<file path="config.mk">
export PLATFORM = asap7
export DESIGN_NAME = spi_slave
export DESIGN_NICKNAME = d
export VERILOG_FILES = /design/src/rtl/spi_slave_pkg.sv /design/src/rtl/spi_sync_edge.sv /design/src/rtl/spi_slave.sv
export SDC_FILE = /design/constraint.sdc
export NUM_CORES = 1
export LEC_CHECK = 0
export BUFFER_PORTS_ARGS = -buffer_cell BUFx2_ASAP7_75t_R
export CAP_MARGIN = 20
export CORE_UTILIZATION = 60
export CORNER = TC
export DETAILED_ROUTE_END_ITERATION = 10
export GPL_TIMING_DRIVEN = 0
export PLACE_DENSITY = 0.82
export SLEW_MARGIN = 20
export SYNTH_ARGS = -nofsm -noshare
export SYNTH_HDL_FRONTEND = slang
export SYNTH_SLANG_ARGS = --single-unit
</file>
<file path="constraint.sdc">
# times in ps, capacitances in fF
create_clock -name clk -period 563 [get_ports clk]
set_input_delay 112.6 -clock clk [delete_from_list [all_inputs] [get_ports clk]]
set_output_delay 112.6 -clock clk [all_outputs]
set_load 0.5 [all_outputs]
</file>
<file path="src/rtl/spi_slave_pkg.sv">
// Shared SPI definitions: default transfer width, select polarity and FSM encoding.
// The same values are used by the master side of the link.
package spi_slave_pkg;

  localparam int   SPI_WIDTH     = 8;
  localparam logic SPI_SS_ACTIVE = 1'b1;

  typedef enum logic {
    IDLE  = 1'b0,
    SHIFT = 1'b1
  } spi_state_e;

endpackage

</file>
<file path="src/rtl/spi_sync_edge.sv">
// Two-flop synchronizer for an asynchronous pin.
// A third flop keeps the previous synced value, which gives rise and fall strobes.
module spi_sync_edge #(
  parameter logic RESET_VAL = 1'b0
) (
  input  logic clk,
  input  logic rst,
  input  logic pin,
  output logic level,
  output logic rise,
  output logic fall
);

  logic [2:0] pipe;

  always_ff @(posedge clk) begin
    if (rst) pipe <= {3{RESET_VAL}};
    else     pipe <= {pipe[1:0], pin};
  end

  assign level = pipe[1];
  assign rise  = pipe[1] & ~pipe[2];
  assign fall  = ~pipe[1] & pipe[2];

endmodule

</file>
<file path="src/rtl/spi_slave.sv">
// SPI mode-0 responder running entirely on clk: over-samples sclk/mosi/ss,
// shifts a byte in on mosi while shifting one out on miso.
module spi_slave
  import spi_slave_pkg::*;
#(
  parameter int   WIDTH     = SPI_WIDTH,
  parameter logic SS_ACTIVE = SPI_SS_ACTIVE,
  parameter logic MISO_IDLE = 1'b0
) (
  input  logic             clk,
  input  logic             rst,
  input  logic             sclk,
  input  logic             mosi,
  input  logic             ss,
  input  logic [WIDTH-1:0] data_in,
  output logic             miso,
  output logic [WIDTH-1:0] data_out,
  output logic             done,
  output logic             busy,
  output logic             load
);

  localparam int CNT_W = $clog2(WIDTH + 1);

  logic sclk_level, sclk_rise, sclk_fall;
  logic ss_level, ss_rise, ss_fall;
  logic [1:0] mosi_pipe;
  logic mosi_sync;

  spi_sync_edge #(.RESET_VAL(1'b0)) u_sclk_sync (
    .clk   (clk),
    .rst   (rst),
    .pin   (sclk),
    .level (sclk_level),
    .rise  (sclk_rise),
    .fall  (sclk_fall)
  );

  // ss resets to the deselected level so leaving reset never fakes a select edge
  spi_sync_edge #(.RESET_VAL(~SS_ACTIVE)) u_ss_sync (
    .clk   (clk),
    .rst   (rst),
    .pin   (ss),
    .level (ss_level),
    .rise  (ss_rise),
    .fall  (ss_fall)
  );

  always_ff @(posedge clk) begin
    if (rst) mosi_pipe <= '0;
    else     mosi_pipe <= {mosi_pipe[0], mosi};
  end
  assign mosi_sync = mosi_pipe[1];

  logic ss_on, ss_off, sclk_up;
  assign ss_on   = (ss_rise | ss_fall) & (ss_level == SS_ACTIVE);
  assign ss_off  = (ss_rise | ss_fall) & (ss_level != SS_ACTIVE);
  assign sclk_up = sclk_rise & sclk_level;

  spi_state_e       state, state_n;
  logic [CNT_W-1:0] cnt, cnt_n;
  logic [WIDTH-1:0] tx_shift, tx_n, rx_shift, rx_n, dout_n;
  logic             done_n, load_n;

  always_ff @(posedge clk) begin
    if (rst) begin
      state    <= IDLE;
      cnt      <= '0;
      tx_shift <= '0;
      rx_shift <= '0;
      data_out <= '0;
      done     <= 1'b0;
      load     <= 1'b0;
    end else begin
      state    <= state_n;
      cnt      <= cnt_n;
      tx_shift <= tx_n;
      rx_shift <= rx_n;
      data_out <= dout_n;
      done     <= done_n;
      load     <= load_n;
    end
  end

  // Deselect has priority over any sclk edge in the same cycle.
  // A falling edge with cnt==0 in SHIFT only follows a completed byte: reload.
  always_comb begin
    state_n = state;
    cnt_n   = cnt;
    tx_n    = tx_shift;
    rx_n    = rx_shift;
    dout_n  = data_out;
    done_n  = 1'b0;
    load_n  = 1'b0;
    unique case (state)
      IDLE: begin
        if (ss_on) begin
          state_n = SHIFT;
          tx_n    = data_in;
          load_n  = 1'b1;
          cnt_n   = '0;
        end
      end
      SHIFT: begin
        if (ss_off) begin
          state_n = IDLE;
          cnt_n   = '0;
        end else if (sclk_up) begin
          rx_n = {rx_shift[WIDTH-2:0], mosi_sync};
          if (cnt == CNT_W'(WIDTH - 1)) begin
            dout_n = rx_n;
            done_n = 1'b1;
            cnt_n  = '0;
          end else begin
            cnt_n = cnt + CNT_W'(1);
          end
        end else if (sclk_fall) begin
          if (cnt == '0) begin
            tx_n   = data_in;
            load_n = 1'b1;
          end else begin
            tx_n = {tx_shift[WIDTH-2:0], 1'b0};
          end
        end
      end
      default: state_n = IDLE;
    endcase
  end

  assign miso = (state == SHIFT) ? tx_shift[WIDTH-1] : MISO_IDLE;
  assign busy = (state == SHIFT);

endmodule
</file>
==> metrics.csv, run 1 <==
metric,value,unit
status,completed,
via count,1492,
crit share post-route,0.505,
Post-CTS Repair Setup Buffers,0,
Power Density,5670,mW/mm^2
synth-to-layout area growth,17.3,%
clock slew at reported path FFs,34,ps
row count,22,
Final WS setup,279,ps
RSZ-0062 raised after global routing,no,
Final Hold Vio Count,0,
CTS tree,done,
core area,36.9,um^2
"flops & latches, synth",38,
Worst path slowest cell,DFFHQNx1,
Setup CP Type,reg2out,
Routed WL,378,um
WL per Instance,1.56,um
Final setup viols,0,
Synth Warn #,1,
TritonRoute pass-1 iters,4,
CP Capture Type,output port,
worst hold path class,reg2reg,
Clock Path Buffers,2,
CTS Buf Count,5,
Crit Path Max Fanout,5,
largest net degree at the start of global routing,13,
hpwl dp,289,um
share of layout cells above drive strength 1,0.399,
sw power,33.2,uW
top cell type's share of synthesized area,0.469,
clock latency on the worst-skew pair,53,ps
Worst EP required,450,ps
Netlist cell types,28,
CTS Root Cell,BUFx2,
part of the power in registers,0.528,
Layout Skew,5.36,ps
Die Area,68.4,um^2
port bufs,23,
drc violations,0,
Top delay family on crit path,flip-flops,
Cells after Synth,167,
CP peak stage delay,74,ps
fin cells,242,
Slew headroom,0.772,
Mapped Nets,180,
CP Buf/Inv Count,2,
Yosys top cell by area,DFFHQNx1,
Fill cells,191,
global-route wire length before repair,633,um
Leakage Power,26.4,nW
combinational power share,0.066,
H-tree depth,2,
RePlAce Congestion,0.496,
Avg Vias per Cell,6.17,
worst slew pin tran,73.1,ps
dpl cells,234,
Synth area leaders,"DFFHQNx1 47%, OA211x2 11%, NAND2x1 7.8%",
Ports,25,
CTS Hold Bufs,0,
Tmin final,284,ps
pre-CTS setup slack,305,ps
GRT Total Usage,0.0733,
peak supply drop,2150,uV
DP Area,26.6,um^2
register area share after synthesis,0.469,
number of global-route vias before repair,1544,
fin nets,210,
Netlist Area Pre-Place,23.6,um^2
final setup TNS,0,ps
clk sinks,38,
max frequency,3520,MHz
Die H,8.27,um
max-slew violations,0,
total power,157,uW
Pint,124,uW
cell area after layout,27.7,um^2
Clk pwr share,0.406,
arrival time at the worst endpoint,172,ps
DIE WIDTH,8.27,um
crit-path cells,INVx2 > BUFx2,
post-cts sizing count,0,
Switching Share,0.212,
# diodes,0,
startpoint types,register,
ANT nets after route,0,
Initial Utilization,0.640,
WHS,46.7,ps
1st-iter DRT viols,26,
Congestion Overflow GR,0,
Synth Area per Inst,0.141,um^2
Finished Core Util,0.751,
maxcap violations,0,
## metal layers
layer	GRT usage	routed length [um]
M5	0.0361	20
M3	0.148	191
M2	0.142	134
M7	0	0
M6	0	0
M4	0.0326	31
## cell usage after synthesis, drive strengths merged
cell type  number
OR4             1
DFFHQN         38
AND3            5
AOI21           3
OAI21           1
MAJ             1
NOR2           10
NAND2          22
INV            24
AO221           1
OR2             1
AO21            6
NAND3           1
AOI211          8
OA21            3
AO22            1
BUF            10
OA211          23
AND2            6
AND4            1
OR3             1
## power by group through the flow
| stage | registers [mW] | clock network [mW] | logic (mW) |
|---|---|---|---|
| floorplan | 0.0863 | 0 | 0.00778 |
| global placement | 0.0865 | 0 | 0.00999 |
| detailed placement | 0.0865 | 0 | 0.0103 |
| CTS | 0.0830 | 0.0642 | 0.0104 |
| global route | 0.0830 | 0.0663 | 0.0108 |
| finish | 0.0830 | 0.0637 | 0.0104 |
## sequential cells by signal (all words and copies together) (netlist names)
| signal | cells |
|---|---|
| load | 1 |
| u_sclk_sync.pipe | 3 |
| rx_shift | 7 |
| tx_shift | 8 |
| u_ss_sync.pipe | 3 |
| done | 1 |
| busy | 1 |
| data_out | 8 |
| mosi_pipe | 2 |
| cnt | 4 |
## kinds of logic (layout without fill, tap and decap cells)
| kind of cell | Yosys count | after routing | share of synthesized area |
|---|---|---|---|
| adders and majority gates | 1 | 1 | 0.00556 |
| DFF | 38 | 38 | 0.469 |
| AOI/OAI and AO/OA | 46 | 46 | 0.240 |
| buffers and inverters | 34 | 65 | 0.0951 |
| and+or+nand+nor | 48 | 48 | 0.190 |
## placed cells by master (no fill, tap or decap), types with 2 or more instances in the layout
cell	count
DFFHQNx1	38
BUFx2	33
INVx1	23
OA211x2	23
NAND2x1	21
NOR2x1	10
AOI211x1	8
AND2x2	6
AO21x1	5
AND3x1	4
OA21x2	3
BUFx6f	3
AOI21x1	3
BUFx4f	2
## final timing paths
path	slack, ps	cells after the start	startpoint	to
setup / recovery	279	2	busy$_SDFF_PP0_	busy
hold / removal	47	1	u_ss_sync.pipe[0]$_SDFF_PP0_	u_ss_sync.pipe[1]$_SDFF_PP0_
setup reg to reg	303	8	cnt[0]$_SDFFE_PP0P_	tx_shift[2]$_SDFFE_PP0P_
hold reg to reg	47	1	u_ss_sync.pipe[0]$_SDFF_PP0_	u_ss_sync.pipe[1]$_SDFF_PP0_
## cell type report
cell class                 instances  area (um^2)  share of cell area
sequential                        38         11.1               0.400
multi-input combinational         95         10.3               0.371
timing repair buffer              23         1.68              0.0606
tap                               44         1.28              0.0463
buffer                            10         1.18              0.0427
clock buffer                       8         1.12              0.0405
inverter                          24         1.06              0.0384
(Power assumes the default switching activity.)
==> inputs of run 2 (changes only) <==
--- a/config.mk
+++ b/config.mk
@@ -7,11 +7,11 @@
 export LEC_CHECK = 0
 export BUFFER_PORTS_ARGS = -buffer_cell BUFx2_ASAP7_75t_R
 export CAP_MARGIN = 20
-export CORE_UTILIZATION = 60
+export CORE_UTILIZATION = 51
 export CORNER = TC
 export DETAILED_ROUTE_END_ITERATION = 10
 export GPL_TIMING_DRIVEN = 0
-export PLACE_DENSITY = 0.82
+export PLACE_DENSITY = 0.74
 export SLEW_MARGIN = 20
 export SYNTH_ARGS = -nofsm -noshare
 export SYNTH_HDL_FRONTEND = slang
==> constraint.sdc (replaced) <==
# times in ps, capacitances in fF
create_clock -name clk -period 230 [get_ports clk]
set_input_delay 46 -clock clk [delete_from_list [all_inputs] [get_ports clk]]
set_output_delay 46 -clock clk [all_outputs]
set_load 0.5 [all_outputs]
==> metrics.csv, run 2 (synthesized netlist as in run 1, its figures left out) <==
metric,value,unit
Tmin final,243,ps
WHS,5.59,ps
GRT Total Usage,0.0671,
Initial Utilization,0.540,
worst r2r src,cnt[0]$_SDFFE_PP0P_,
row count,24,
Final setup viols,12,
pre-CTS setup slack,-18.9,ps
FF-to-FF End,tx_shift[1]$_SDFFE_PP0P_,
Routed WL,398,um
"commonest non-fill, non-tap cell in the layout",DFFHQNx1,
clk sinks,38,
CP Capture Type,register,
largest net degree at the start of global routing,13,
CTS Hold Bufs,0,
RePlAce Congestion,0.497,
worst hold path class,in2reg,
Avg Vias per Cell,6.14,
maxcap violations,0,
violated checks,setup timing,
largest registers,"data_out x8, tx_shift x8, rx_shift x7",
gr busiest metal,M2,
DIE WIDTH,8.80,um
startpoint types,register,
CTS Buf Count,5,
Die Area,77.5,um^2
cell area after layout,29.0,um^2
Crit Path Max Fanout,6,
TritonRoute pass-1 iters,2,
GR Util M4,0.0300,
Final WS setup,-12.6,ps
most frequent cells in the layout,"38 x DFFHQNx1, 34 x BUFx2, 23 x OA211x2",
global-route wire length before repair,658,um
Final Hold Vio Count,0,
Ports,25,
1st-iter DRT viols,12,
CTS tree,done,
hpwl dp,272,um
Setup CP Type,reg2reg,
# diodes,0,
max frequency,4120,MHz
synth-to-layout area growth,22.7,%
M3 usage,0.127,
Congestion Overflow GR,0,
crit share post-route,1.05,
drc violations,0,
fin nets,223,
core area,43.7,um^2
Slew headroom,0.760,
Layout Skew,5.31,ps
DP Area,26.8,um^2
status,"complete, but fails checks",
Leakage Power,29.1,nW
arrival time at the worst endpoint,281,ps
Worst EP required,268,ps
WL per Instance,1.54,um
reg-to-reg setup timing slack,-13,ps
port bufs,23,
Clock Path Buffers,2,
Die H,8.80,um
Worst Setup EP,tx_shift[1]$_SDFFE_PP0P_,
dpl cells,238,
Worst Hold Launch,ss,
RSZ-0062 raised after global routing,yes,
share of layout cells above drive strength 1,0.445,
H-tree depth,2,
M2 global-route usage,0.144,
via count,1589,
clock slew at reported path FFs,36,ps
number of global-route vias before repair,1487,
ANT nets after route,0,
peak supply drop,2630,uV
CP Launch Point,cnt[0]$_SDFFE_PP0P_,
clock latency on the worst-skew pair,54,ps
Fill cells,228,
fin cells,259,
max-slew violations,0,
worst slew pin tran,76.7,ps
reg2reg path depth,7,
CTS Root Cell,BUFx2,
Power Density,12000,mW/mm^2
[run 2: worst min-delay path by stage]
stage	cells past startpoint	slack, ps	endpoint
global placement	1	49	u_sclk_sync.pipe[1]$_SDFF_PP0_
finish	2	6	u_ss_sync.pipe[0]$_SDFF_PP0_
CTS	2	5	u_ss_sync.pipe[0]$_SDFF_PP0_
detailed placement	1	50	u_ss_sync.pipe[1]$_SDFF_PP0_
global route	2	0.9	mosi_pipe[0]$_SDFF_PP0_
floorplan	1	49	mosi_pipe[1]$_SDFF_PP0_
[run 2: timing repair]
item	CTS	global route
setup endpoints to repair	24	17
cloned	2	1
resized for setup	5	1
pin swaps	10	2
setup buffers	8	4
[run 2: metal layers]
layer  wire length [um]  vias to the layer above  share of wire
M3                  183                       86           0.46
M6                    0                        0              0
M4                   36                       20          0.090
M1                    -                      648              -
M2                  154                      835           0.39
M7                    0                        -              0
M5                   23                        0          0.058
[run 2: cell type report]
class	count	area, um^2	area share
plain buffers	8	0.991	0.0342
clock buffers	8	0.758	0.0262
inverters	24	1.08	0.0372
multi-input cells	97	10.7	0.371
flip-flops and latches	38	11.1	0.382
well taps	48	1.40	0.0483
repair buffers	36	2.92	0.101
[run 2: through the flow]
step | TNS [ps] | util | power, mW
after floorplan | -38.2 | - | 0.230
after global placement | -216 | 0.612 | 0.236
final | -86.7 | 0.662 | 0.347
after global routing | -156 | 0.662 | 0.356
after CTS | -66.4 | 0.651 | 0.347
after detailed placement | -266 | 0.612 | 0.237
[run 2: power by group]
| part | internal (mW) | switching [mW] | total (mW) |
|---|---|---|---|
| sequential | 0.200 | 0.00316 | 0.203 |
| clock | 0.0523 | 0.0643 | 0.117 |
| combinational | 0.0137 | 0.0143 | 0.0281 |
[run 2: critical path: stages (launching register included)]
cell	delay (ps)
DFFHQNx1	60
BUFx6f	21
AND4x1	35
OR2x6	31
BUFx3	19
NAND2x1	7
OA211x2	37
AOI211x1	15
